<file path="config.mk">
export PLATFORM = ihp-sg13g2
export DESIGN_NAME = disp_arbiter
export DESIGN_NICKNAME = d
export VERILOG_FILES = /design/src/rtl/disp_arb_pkg.sv /design/src/rtl/ms_tick_gen.sv /design/src/rtl/disp_arbiter.sv
export SDC_FILE = /design/constraint.sdc
export NUM_CORES = 1
export LEC_CHECK = 0
export ABC_AREA = 1
export BUFFER_PORTS_ARGS = -buffer_cell sg13g2_buf_2
export CORE_ASPECT_RATIO = 2
export CORE_MARGIN = 17
export CORE_UTILIZATION = 30
export DETAILED_ROUTE_END_ITERATION = 10
export HOLD_SLACK_MARGIN = 0.12
export PLACE_DENSITY = 0.56
export SYNTH_ARGS = -nofsm -noshare
export SYNTH_HDL_FRONTEND = slang
export SYNTH_HIERARCHICAL = 1
export SYNTH_SLANG_ARGS = --single-unit
</file>
<file path="constraint.sdc">
create_clock -name clk_i -period 1.5 [get_ports clk_i]
set_input_delay 0.075 -clock clk_i [delete_from_list [all_inputs] [get_ports clk_i]]
set_output_delay 0.075 -clock clk_i [all_outputs]
set_load 0.02 [all_outputs]
</file>
<file path="src/rtl/disp_arb_pkg.sv">
// disp_arb_pkg: shared FSM states, counter sizing and LED polarity helpers
package disp_arb_pkg;

    typedef enum logic [1:0] {IDLE, SHOW, GAP} disp_state_e;

    localparam int CYC_PER_MHZ_MS = 1000;

    function automatic int cnt_width(input int term);
        return term < 1 ? 1 : $clog2(term + 1);
    endfunction

    function automatic int ms_cnt_width(input int clk_in_mhz);
        return cnt_width(clk_in_mhz * CYC_PER_MHZ_MS);
    endfunction

    function automatic logic [7:0] led_off(input logic pol);
        return pol ? 8'h00 : 8'hFF;
    endfunction

endpackage

</file>
<file path="src/rtl/ms_tick_gen.sv">
// ms_tick_gen: one-cycle tick every millisecond, synchronously clearable
module ms_tick_gen
    import disp_arb_pkg::*;
#(
    parameter int CLK_IN_MHZ = 125
) (
    input  logic clk_i,
    input  logic rst_i,
    input  logic clr_i,
    output logic tick_o
);

    localparam int TERM = CLK_IN_MHZ * CYC_PER_MHZ_MS;
    localparam int W = ms_cnt_width(CLK_IN_MHZ);

    logic [W-1:0] cnt;

    assign tick_o = cnt == W'(TERM - 1);

    // prescaler counts 0..TERM-1 and restarts from zero on clear
    always_ff @(posedge clk_i or posedge rst_i) begin
        if (rst_i)
            cnt <= '0;
        else
            cnt <= (clr_i || tick_o) ? '0 : cnt + 1'b1;
    end

endmodule

</file>
<file path="src/rtl/disp_arbiter.sv">
// disp_arbiter: round-robin owner of the LED bank with a fixed ms dwell per grant
module disp_arbiter
    import disp_arb_pkg::*;
#(
    parameter int   CLK_IN_MHZ   = 125,
    parameter int   N_REQ        = 4,
    parameter int   DWELL_MS     = 500,
    parameter logic LED_POLARITY = 1'b1,
    localparam int  OW           = N_REQ > 1 ? $clog2(N_REQ) : 1
) (
    input  logic               clk_i,
    input  logic               rst_i,
    input  logic [N_REQ-1:0]   req_i,
    input  logic [8*N_REQ-1:0] data_i,
    output logic [N_REQ-1:0]   grant_o,
    output logic [N_REQ-1:0]   done_o,
    output logic [OW-1:0]      owner_o,
    output logic               busy_o,
    output logic [7:0]         led_display_o
);

    localparam int MW = cnt_width(DWELL_MS);
    localparam logic [7:0] OFF = led_off(LED_POLARITY);
    localparam logic [7:0] MASK = {8{~LED_POLARITY}};

    disp_state_e state, state_n;
    logic [OW-1:0] rr_ptr, ptr_n, win, cand, owner_n;
    logic [N_REQ-1:0] grant_n, done_n;
    logic [7:0] led_n, win_byte;
    logic [MW-1:0] ms_cnt;
    logic found, tick, tick_clr, dwell_done;

    assign tick_clr = state != SHOW;
    assign dwell_done = tick && ms_cnt == MW'(DWELL_MS - 1);

    ms_tick_gen #(.CLK_IN_MHZ(CLK_IN_MHZ)) u_tick (
        .clk_i  (clk_i),
        .rst_i  (rst_i),
        .clr_i  (tick_clr),
        .tick_o (tick)
    );

    // first requester at or after rr_ptr, wrapping modulo N_REQ
    always_comb begin
        found = 1'b0;
        win = '0;
        cand = '0;
        for (int i = 0; i < N_REQ; i++) begin
            cand = OW'((int'(rr_ptr) + i) % N_REQ);
            if (!found && req_i[cand]) begin
                found = 1'b1;
                win = cand;
            end
        end
    end

    // pattern byte of the winning requester
    always_comb begin
        win_byte = data_i[7:0];
        for (int k = 0; k < N_REQ; k++)
            if (win == OW'(k)) win_byte = data_i[8*k +: 8];
    end

    // count whole milliseconds of the current dwell; idle outside SHOW
    always_ff @(posedge clk_i or posedge rst_i) begin
        if (rst_i)
            ms_cnt <= '0;
        else
            ms_cnt <= tick_clr ? '0 : ms_cnt + MW'(tick);
    end

    // next state and next registered outputs; completion beats abandon
    always_comb begin
        state_n = state;
        grant_n = grant_o;
        done_n = '0;
        owner_n = owner_o;
        led_n = led_display_o;
        ptr_n = rr_ptr;
        case (state)
            IDLE: begin
                grant_n = '0;
                led_n = OFF;
                if (|req_i) begin
                    state_n = SHOW;
                    grant_n = N_REQ'(1) << win;
                    owner_n = win;
                    led_n = win_byte ^ MASK;
                    ptr_n = OW'((int'(win) + 1) % N_REQ);
                end
            end
            SHOW: begin
                if (dwell_done || !req_i[owner_o]) begin
                    state_n = GAP;
                    grant_n = '0;
                    led_n = OFF;
                    done_n = dwell_done ? N_REQ'(1) << owner_o : '0;
                end
            end
            default: begin
                state_n = IDLE;
                grant_n = '0;
                led_n = OFF;
            end
        endcase
    end

    // state, pointer and all outputs registered together
    always_ff @(posedge clk_i or posedge rst_i) begin
        if (rst_i) begin
            state <= IDLE;
            rr_ptr <= '0;
            grant_o <= '0;
            done_o <= '0;
            owner_o <= '0;
            busy_o <= 1'b0;
            led_display_o <= OFF;
        end else begin
            state <= state_n;
            rr_ptr <= ptr_n;
            grant_o <= grant_n;
            done_o <= done_n;
            owner_o <= owner_n;
            busy_o <= state_n != IDLE;
            led_display_o <= led_n;
        end
    end

endmodule

</file>
## Word-level counts from Yosys, hierarchy flattened

Index checks and enable logic that the tools add are counted.

| word-level totals | value |
|---|---|
| register bits after elaboration | 49 |
| input port bits | 38 |
| word-level logic and storage cells | 78 |

| operators by class | value |
|---|---|
| add/sub/neg operators | 6 |
| $lt $le $gt $ge | 5 |
| equal/unequal tests | 8 |
| shift operators | 2 |
| mux-type cells | 34 |
| reduce and logical (&&, ||, !) cells | 14 |

Operators by type and width:

| kind | count |
|---|---|
| 8-bit 2-to-1 mux | 5 |
| 4-bit 2-to-1 mux | 5 |
| 17-bit by 1-bit adder with 17-bit output, second input constant | 1 |
| 17-bit == test, second input constant | 1 |
| 17-bit 2-to-1 mux | 1 |
| 8-bit case mux with 2 select lines | 1 |
| 2-bit by 3-bit less-than comparator with 1-bit output, second input constant | 5 |
| 2-bit 2-to-1 mux | 6 |
| 1-bit binary-select mux with 2-bit select | 5 |
| 9-bit by 1-bit adder with 9-bit output | 1 |
| 9-bit == test, second input constant | 1 |
| 9-bit 2-to-1 mux | 1 |
| 1-bit 2-to-1 mux | 8 |
| 4-bit case mux with 2 select lines | 1 |
| 1-bit by 2-bit left shift with 4-bit output, first input constant | 2 |
| 2-bit by 1-bit adder with 2-bit output, second input constant | 2 |
| 2-bit adder, second input constant | 2 |
| 2-bit by 1-bit == test with 1-bit output, second input constant | 2 |
| 2-bit == test, second input constant | 2 |
| 1-bit logical AND | 4 |
| 1-bit logical NOT | 4 |
| 2-bit case mux with 2 select lines | 1 |
| 4-bit OR reduction | 1 |
| 2-bit logical NOT | 1 |
| other kinds (5) | 6 |

## Depth between registers and ports, before layout

Gate-level depths: netlist of run 1.

| logic depth | value |
|---|---|
| depth after elaboration | 18 |
| depth in mapped cells | 18 |

## Modules after synthesis

The synthesis of run 1 kept the hierarchy.

Modules (own cells, without submodules):

| module | instances | cells each | area each (µm²) | seq. area each (µm²) |
|---|---|---|---|---|
| disp_arbiter | 1 | 263 | 3454.6 | 1567.6 |
| ms_tick_gen | 1 | 92 | 1451.5 | 832.8 |

## Worst setup path before layout of run 1

Ideal clock, no wire load.

| timing | value |
|---|---|
| path kind | reg2reg |
| start point | reg u_tick.cnt[7] |
| end point | reg ms_cnt[7] |
| setup time | 0.130 ns |
| arrival time | 1.436 ns |
| required time | 1.370 ns |
| path slack | -0.065 ns |
| cell stages (with the launch flop) | 18 |
| path buffers | 0 |
| cell sequence | dfrbpq_1 > nor4_1 > nand4_1 > nor4_1 > nand2_1 > inv_1 > nand2_1 > inv_1 > nand2_1 > inv_1 > nand2_1 > nor2b_1 > nand2_1 > inv_1 > nand2_1 > inv_1 > nor2_1 > nor3_1 |

| on the way | value |
|---|---|
| word-level cells in the longest chain between the ends | 3 |

Ends and longest elaborated chain:

| what | RTL line | source |
|---|---|---|
| from (decl) | ms_tick_gen.sv:16 | `logic [W-1:0] cnt;` |
| from (signal assigned) | ms_tick_gen.sv:25 | `cnt <= (clr_i \|\| tick_o) ? '0 : cnt + 1'b1;` |
| 17-bit == test | ms_tick_gen.sv:18 | `assign tick_o = cnt == W'(TERM - 1);` |
| net tick | disp_arbiter.sv:31 | `logic found, tick, tick_clr, dwell_done;` |
| 9-bit by 1-bit adder with 9-bit output | disp_arbiter.sv:69 | `ms_cnt <= tick_clr ? '0 : ms_cnt + MW'(tick);` |
| 9-bit 2-to-1 mux | disp_arbiter.sv:69 |  |
| to (signal assigned) | disp_arbiter.sv:69 |  |
| to (decl) | disp_arbiter.sv:30 | `logic [MW-1:0] ms_cnt;` |

The timed path passes the listed nets, and every way through them passes these cells.
A chain may end at the register's enable or synchronous reset.

## Worst setup path after layout of run 1

| timing | value |
|---|---|
| start point | reg u_tick.cnt[10] |
| end point | reg ms_cnt[7] |

Same word-level chain as after synthesis.

==> run metrics, run 1 <==
CP max FO 4; synth warn 4; R2R Path End ms_cnt[7]; Initial Util 0.308; Final nets 505; Post-Place Cells 448; largest net degree at the start of global routing 9; top cells by count, synth nand2_1 (74), inv_1 (51), dfrbpq_1 (49); dominant cells by area after synthesis dfrbpq_1 (49%), nand2_1 (11%), nor2_1 (6.7%); Worst Path Required 1550 ps; number of global-route vias before repair 2422; chip height around 210 um; Synth cell types 26; Worst R2R Setup Slack -50 ps; crit path time final 1550 ps; Max Freq 645 MHz; Metal2 Routed Length 5890 um; syn nets roughly 390; pwr/cell area 842 nW/um^2; Tapcell Cnt 0; initial antenna violation count 0; synthesized flop and latch total 49; most used cell, CP nand2_2; GR Util All Layers 0.0530; DRT Pass-1 Iters 4; Crit Path Class reg2reg; share of layout cells above drive strength 1 0.301; DR iter-0 viols about 130; CTS tree built; WL per Instance 20.9 um; Simple-Gate Fraction of Synth Area 0.370; routed wl Metal3 roughly 3800 um; Routed Wire Length 9880 um; main flop type after synthesis dfrbpq_1; R2R depth 17; Hold Vio Cnt, Final 0; GP Congestion 0.570; DRC 0; reg-to-reg startpoint u_tick/cnt[10]; area grow syn2layout 25.8%; Seq/Total Area, Yosys 0.489; row cnt 47; final setup fails 4; CP Launch Type register; Die W 124 um; Worst Hold Class in2reg; Max stage delay on crit path 190 ps; Num CTS Buffers 9; clock sinks 49; Worst-Skew Late Latency 170 ps; Max-slew headroom 0.890; Critical-path top delay cell dfrbpq_2; Design Area, Final 6170 sq um; post-DR vias/cell around 5.3; Synth area leader dfrbpq_1; Syn Area/Cell 13.8 sq um; pins over their fanout limit 0; DP HPWL around 8000 um; ant diodes 0; outcome finished, violations left; Worst-Margin Slew between 200 and 300 ps; unrepaired setup endpoints after global routing true; PnR worst setup slack -50.5 ps; Layout fillers between 1000 and 1500; top-count cell post-synth nand2_1; CTS max path bufs 2; CP Launch Point u_tick/cnt[10]; max_cap viols 0; first-pass GRT wire length 15500 um; CTS root buffer buf_8; CP bufs+invs 5; synthesized cell area 4910 sq um; DRT antenna net count 0; Leak 628 nW; Port Buffers 56; core area 15900 sq um; critical path endpoint ms_cnt[7]; clock slew at reported path FFs roughly 30 ps; Boundary Pins 57; Multi-input gate area 2240 sq um; DR WL Metal4 220 um; Slew Viols, Final 0; die area about 27000 sq um; Period Utilization, post-route 1.03; Synth top area share 0.489; final setup skew 3.25 ps; cells along the critical path nor4_2 -> nand4_1 -> nor4_2 -> nand2_1 -> inv_2 -> nand2_2 -> inv_4 -> nand2_2 -> inv_2 -> nand2_2 -> nor2b_2 -> nand2_2 -> inv_2 -> nand2_2 -> inv_2 -> nor2_2 -> nor3_2; CP top delay family simple AND/OR/NAND/NOR gates; largest family of logic cells by synthesized area simple AND/OR/NAND/NOR gates; via count between 2000 and 3000; global route overflow 0; Max rail drop VDD 0.00714 V; failing checks setup timing; register area 2410 sq um; final std cells w/o fill approximately 470; multiplexer share of the synthesized area 0; Critical Path AT 1600 ps; Hold Buf Count CTS 0; Crit. End Element register; Gate Count Post-Synth 355; final core occ 0.387; CP Depth 17; DP Area ~5700 sq um; H-Tree Depth 3; XOR/XNOR Fraction of Synth Area 0.00592; Compound-Gate Fraction of Synth Area 0.0518
worst min path at each step:
stage / cells past startpoint / from / endpoint
after floorplan: 4 / data_i[5] / led_display_o[5]
after global placement: 2 / led_display_o[1] / led_display_o[1]
after CTS: 5 / data_i[26] / led_display_o[2]
after detailed placement: 2 / grant_o[2] / grant_o[2]
after global routing: 5 / data_i[24] / led_display_o[0]
final: 5 / data_i[5] / led_display_o[5]
state kept, by name, indices dropped and copies added (netlist names):
signal,cells
ms_cnt,9
rr_ptr,2
led_display_o,8
state,2
busy_o,1
done_o,4
owner_o,2
u_tick/cnt,17
grant_o,4
metrics by stage:
step	power (mW)	setup slack [ps]	hold WS, ps	setup TNS (ps)
finish	5.20	-50.5	166	-76.5
global route	5.57	-175	169	-2570
CTS	5.08	1.21	143	0
detailed placement	4.30	-67.5	284	-149
global placement	4.26	-28.1	283	-28.1
floorplan	3.68	9.77	255	0
report_power, final:
group          total, mW  internal (mW)  switching [mW]
clock              0.771          0.455           0.315
combinational       2.19          0.841            1.35
sequential          2.24           2.12           0.114
total               5.20           3.42            1.78
repair_timing:
action	in CTS	in global routing
endpoints found under the setup margin	5	22
setup buffers	1	7
pin swaps	2	22
resized for setup	3	38
cells in the final DEF, fill, tap and decap left out, types with 2 or more instances in the layout:
master    count
a21oi_1      19
buf_1        42
buf_2        61
buf_4         2
buf_8        12
dfrbpq_1     46
dfrbpq_2      3
inv_1        52
inv_2         7
inv_4         2
nand2_1      52
nand2_2      40
nand2b_1      6
nand3_1      18
nand4_1       5
nor2_1       43
nor2_2        3
nor2b_1      11
nor2b_2       2
nor3_1       24
nor3_2        6
nor4_2        2
o21ai_1       8
per-layer routing:
metal	part of all wire	vias to the layer above	global-route usage
Metal2	0.60	1083	0.154
Metal3	0.38	31	0.0694
Metal4	0.022	0	0
Metal5	0	-	0
Metal1	-	1388	-
cell families after synthesis:
family / after synthesis
AO/OA/AOI/OAI: 28
flip-flops: 49
AND/OR/NAND/NOR: 215
buffers and inverters: 61
XOR/XNOR: 2
final cells by class:
cell class | instances | share of cell area
clock buffer | 9 | 0.0344
sequential | 49 | 0.390
clock inverter | 7 | 0.00617
multi-input combinational | 245 | 0.363
timing repair buffer | 108 | 0.155
inverter | 54 | 0.0515
tightest hold or removal path, cell delays in order:
cell and delay [ps]:
buf_2 60, nand3_1 40, nand2_1 50, nand2_1 40
nand2_1 40
No activity file was read; power rests on OpenSTA's default activity.
==> run 2: changes to the inputs <==
--- a/config.mk
+++ b/config.mk
@@ -6,7 +6,7 @@
 export NUM_CORES = 1
 export LEC_CHECK = 0
 export ABC_AREA = 1
-export BUFFER_PORTS_ARGS = -buffer_cell sg13g2_buf_2
+export BUFFER_PORTS_ARGS = -buffer_cell sg13g2_buf_1
 export CORE_ASPECT_RATIO = 2
 export CORE_MARGIN = 17
 export CORE_UTILIZATION = 30
==> run metrics, run 2 (synthesized netlist as in run 1, its figures left out) <==
CTS tree built; die area 26700 sq um (unchanged); Worst Path Required 1540 ps (about the same); outcome completed; pwr/cell area 858 nW/um^2 (+1.9%); Design Area, Final 5970 sq um (-3.2%); GR Util Metal4 0 (unchanged); Power Total 5.13 mW (-1.3%); final setup skew 2.89 ps (-0.362 ps); Port Buffers 56 (unchanged); initial antenna violation count 0 (unchanged); Crit. End Element register; DRT Pass-1 Iters 6 (+2); GP Congestion 0.575 (+0.89%); max_cap viols 0 (unchanged); max reg flops 17 (unchanged); most common cell after layout, fill and taps aside buf_1; CTS root buffer buf_8; Max Freq 687 MHz (+6.5%); Worst Hold Class in2reg; Tapcell Cnt 0 (unchanged); largest net degree at the start of global routing 9 (unchanged); share of layout cells above drive strength 1 0.150 (-0.151); number of global-route vias before repair 2490 (+2.8%); Die W 124 um (unchanged); Initial Util 0.308 (unchanged); DP HPWL 7880 um (-3.1%); Top reg by flops u_tick/cnt; final setup fails 0 (-4); DR iter-0 viols 108 (-14%); CP Launch Type register; via count 2538 (+1.4%); Boundary Pins 57 (unchanged); Final nets 500 (-0.99%); Max-slew headroom 0.896 (+0.00594); DP Area 5570 sq um (-2.3%); Top Registers u_tick/cnt (17), ms_cnt (9), led_display_o (8); CP max FO 3 (-1); Crit Path Class reg2reg; Worst R2R Setup Slack 40 ps (+90 ps); GR Metal3 Demand/Resource 0.0717 (+0.00225); DRC 0 (unchanged); WL per Instance 20.4 um (-2.7%); Most Crowded Layer GR Metal2; DRT antenna net count 0 (unchanged); core area 15900 sq um (unchanged); first-pass GRT wire length 15400 um (-0.64%); Layout fillers 1075 (-0.83%); final core occ 0.375 (-0.0123); post-DR vias/cell 5.43 (+2.5%); Critical Path AT 1500 ps (-100 ps); CTS max path bufs 2 (unchanged); Metal2 Track Usage GR 0.148 (-0.00666); clock sinks 49 (unchanged); area grow syn2layout 21.8%; Worst-Skew Late Latency 170 ps (about the same); Leak 640 nW (+1.9%); Hold Vio Cnt, Final 0 (unchanged); GR Util All Layers 0.0522 (-0.000768); Routed Wire Length 9510 um (-3.7%); Num CTS Buffers 9 (unchanged); PnR worst setup slack 43.6 ps (+94.1 ps); Period Utilization, post-route 0.971 (-0.0627); ant diodes 0 (unchanged); global route overflow 0 (unchanged); Setup TNS Final 0 ps (+76.5 ps); Hold Crit Depth 5 (unchanged); row cnt 47 (unchanged); chip height 215 um (unchanged); R2R depth 17 (unchanged); most frequent cells in the layout buf_1 (94), nand2_1 (68), inv_1 (52), dfrbpq_1 (45), nor2_1 (43); Slew Viols, Final 0 (unchanged); H-Tree Depth 3 (unchanged); pins over their fanout limit 0 (unchanged); unrepaired setup endpoints after global routing true; crit path time final 1460 ps (-94.1 ps); clock slew at reported path FFs 30 ps (about the same); Max rail drop VDD 0.0129 V (+80%); Worst-Margin Slew 261 ps (-14.9 ps); worst slack, placed -42.1 ps (+25.3 ps)
==> run 2: worst paths after layout <==
| path | start | to |
|---|---|---|
| max | u_tick/cnt[7] | ms_cnt[7] |
| min | data_i[1] | led_display_o[1] |
| max reg2reg | u_tick/cnt[7] | ms_cnt[7] |
| min reg2reg | u_tick/cnt[0] | u_tick/cnt[0] |
| max in group asynchronous | rst_i | ms_cnt[6] |
| min in group asynchronous | rst_i | done_o[0] |
==> run 2: metal layers <==
| metal | up-vias | wire (um) |
|---|---|---|
| Metal5 | - | 13 |
| Metal4 | 6 | 198 |
| Metal3 | 57 | 3720 |
| Metal2 | 1100 | 5580 |
| Metal1 | 1375 | - |
==> run 2: power by group <==
| group | internal (mW) | switching [mW] | total (mW) |
|---|---|---|---|
| sequential | 2.12 | 0.106 | 2.23 |
| combinational | 0.812 | 1.31 | 2.13 |
| clock | 0.455 | 0.319 | 0.775 |
| total | 3.39 | 1.74 | 5.13 |
==> run 2: area by class of cell <==
class	count	area [sq um]	area share
Multi-Input combinational cell	245	2180	0.365
Sequential cell	49	2410	0.403
Clock inverter	7	38.1	0.00638
Clock buffer	9	212	0.0355
Inverter	54	310	0.0519
Timing Repair Buffer	103	827	0.138
==> run 2: critical path, cell delays in order (launching register included) <==
cell and delay (ps):
dfrbpq_2 190, nor4_2 140, nand4_1 130, nor4_2 150
nand2_1 90, inv_2 40, nand2_2 40, inv_2 40
nand2_2 40, inv_2 30, nand2_2 50, nor2b_2 60
nand2_2 80, inv_2 50, nand2_2 50, inv_2 30
nor2_1 40, nor3_2 60
==> run 2: repair_timing <==
| item | 4_1_cts | 5_1_grt |
|---|---|---|
| resized for setup | 6 | 17 |
| setup buffers | 4 | 8 |
| pin swaps | 6 | 6 |
| hold buffers | 0 | 0 |
| hold endpoints to repair | 0 | 0 |
| setup endpoints to repair | 7 | 20 |
==> run 2: through the flow <==
stage          hold WS [ps]  cells
6_report                155    467
5_1_grt                 153    467
4_1_cts                 141    461
3_5_place_dp            272    441
3_3_place_gp            269    441
2_1_floorplan           255    355
==> run 3: changes to the inputs <==
--- a/config.mk
+++ b/config.mk
@@ -6,13 +6,13 @@
 export NUM_CORES = 1
 export LEC_CHECK = 0
 export ABC_AREA = 1
-export BUFFER_PORTS_ARGS = -buffer_cell sg13g2_buf_1
 export CORE_ASPECT_RATIO = 2
 export CORE_MARGIN = 17
 export CORE_UTILIZATION = 30
 export DETAILED_ROUTE_END_ITERATION = 10
+export DONT_BUFFER_PORTS = 1
 export HOLD_SLACK_MARGIN = 0.12
-export PLACE_DENSITY = 0.56
+export PLACE_DENSITY = 0.52
 export SYNTH_ARGS = -nofsm -noshare
 export SYNTH_HDL_FRONTEND = slang
 export SYNTH_HIERARCHICAL = 1
==> run metrics, run 3 (synthesized netlist as in run 1, its figures left out) <==
GR Util All Layers 0.0531 (+0.000883); final setup fails 0 (unchanged); worst hold start req_i[0]; DP HPWL 7860 um (-0.22%); DRT antenna net count 0 (unchanged); most frequent cells in the layout nand2_1 (57), inv_1 (52), dfrbpq_1 (45), buf_1 (42), nor2_1 (41); Max rail drop VDD 0.0118 V (-8.2%); Critical Path AT 1530 ps (+30 ps); CP Launch Point u_tick/cnt[11]; Worst Path Required 1550 ps (about the same); DRT Pass-1 Iters 4 (-2); Worst-Margin Slew 264 ps (+3.13 ps); Port Buffers 0 (-100%); Final nets 467 (-6.6%); Crit Path Class reg2reg; worst slack, placed 8.00 ps (+50.2 ps); CTS tree built; area grow syn2layout 22.4%; pwr/cell area 875 nW/um^2 (+1.9%); first-pass GRT wire length 15300 um (-0.75%); initial antenna violation count 0 (unchanged); ant diodes 0 (unchanged); row cnt 47 (unchanged); WL per Instance 23.1 um (+13%); CP Launch Type register; clock sinks 49 (unchanged); outcome completed; largest net degree at the start of global routing 9 (unchanged); DR WL Metal4 199 um (+0.51%); max reg flops 17 (unchanged); max_cap viols 0 (unchanged); GP Congestion 0.552 (-4.1%); Die W 124 um (unchanged); routed wl Metal3 3610 um (-2.9%); Critical-path top delay cell dfrbpq_1; Boundary Pins 57 (unchanged); Crit. End Element register; DRC 0 (unchanged); core area 15900 sq um (unchanged); Post-Place Cells 389 (-12%); Period Utilization, post-route 0.990 (+0.0192); die area 26700 sq um (unchanged); crit path time final 1490 ps (+28.8 ps); share of layout cells above drive strength 1 0.207 (+0.0575); Max-slew headroom 0.895 (-0.00125); H-Tree Depth 3 (unchanged); CTS max path bufs 2 (unchanged); Hold Vio Cnt, Final 0 (unchanged); cells along the critical path inv_1 -> nor2_1 -> nand4_1 -> nor4_2 -> nand2_1 -> inv_2 -> nand2_2 -> inv_2 -> nand2_2 -> inv_2 -> nand2_2 -> nor2b_2 -> nand2_2 -> inv_2 -> nand2_2 -> inv_2 -> nor2_2 -> nor3_2; DR iter-0 viols 98 (-9.3%); CP max FO 3 (unchanged); pins over their fanout limit 0 (unchanged); Max stage delay on crit path 190 ps (about the same); Initial Util 0.308 (unchanged); Slew Viols, Final 0 (unchanged); final setup skew 4.06 ps (+1.17 ps); Max Freq 673 MHz (-1.9%); global route overflow 0 (unchanged); Top reg by flops u_tick/cnt; PnR worst setup slack 14.7 ps (-28.8 ps); Leak 642 nW (+0.20%); Worst Hold Class in2reg; Top Registers u_tick/cnt (17), ms_cnt (9), led_display_o (8); final std cells w/o fill 434 (-7.1%); via count 2427 (-4.4%); Metal2 Routed Length 6220 um (+11%); Tapcell Cnt 0 (unchanged); CTS root buffer buf_8; number of global-route vias before repair 2312 (-7.1%); reg-to-reg startpoint u_tick/cnt[11]; Worst-Skew Late Latency 180 ps (about the same); most common cell after layout, fill and taps aside nand2_1; Num CTS Buffers 9 (unchanged); clock slew at reported path FFs 30 ps (about the same); unrepaired setup endpoints after global routing true; post-DR vias/cell 5.59 (+2.9%); Routed Wire Length 10000 um (+5.4%); chip height 215 um (unchanged)
==> run 3: cell types whose count changed in the layout (fill, tap and decap cells not counted), sizes merged <==
cell / delta
dlygate4sd3: +17
buf: -50
==> run 3: worst paths after layout <==
| kind | end | slack (ps) | cells after the start |
|---|---|---|---|
| setup / recovery | ms_cnt[7] | 10 | 18 |
| hold / removal | state[1] | 140 | 3 |
| setup reg to reg | ms_cnt[7] | 10 | 18 |
| hold reg to reg | u_tick/cnt[0] | 260 | 1 |
| max in group asynchronous | u_tick/cnt[11] | 710 | 3 |
| min in group asynchronous | ms_cnt[1] | 170 | 1 |
==> run 3: worst max-delay path, delay by kind of cell, from the launching register on <==
| kind | cells | cell delay (ps) |
|---|---|---|
| buffers and inverters | 6 | 240 |
| DFF | 1 | 190 |
| and+or+nand+nor | 12 | 910 |
==> run 3: power by group <==
group          total [mW]  switching [mW]  internal, mW
combinational        2.13            1.27         0.859
sequential           2.34           0.209          2.13
clock               0.790           0.334         0.455
total                5.25            1.81          3.44
==> run 3: area by class of cell <==
type                       count  area (sq um)
clock buffer                   9           212
clock inverter                 7          38.1
fill                        1074          9940
inverter                      54           318
multi-input combinational    245          2260
sequential                    49          2410
timing repair buffer          70           766
==> run 3: what timing repair did <==
action	CTS	global route
setup buffers	0	12
gates resized for setup	1	45
endpoints found under the hold margin	9	0
pin swaps	2	16
hold buffers	17	0
endpoints found under the setup margin	8	25
==> run 3: layer usage <==
layer   track usage  up-vias  share of wire
Metal5            0        -              0
Metal4     0.000180        0          0.020
Metal3       0.0675       34           0.36
Metal2        0.157     1082           0.62
Metal1            -     1311              -
==> run 3: per-stage QoR <==
stage	hold slack [ps]	power, mW	cell area, sq um	setup TNS (ps)	utilization
final	143	5.25	6000	0	0.376
after floorplan	255	3.68	4940	0	-
after global placement	239	4.22	5190	0	0.326
after CTS	139	5.10	5730	0	0.359
after detailed placement	233	4.26	5190	0	0.326
after global routing	133	5.63	6000	-972	0.376
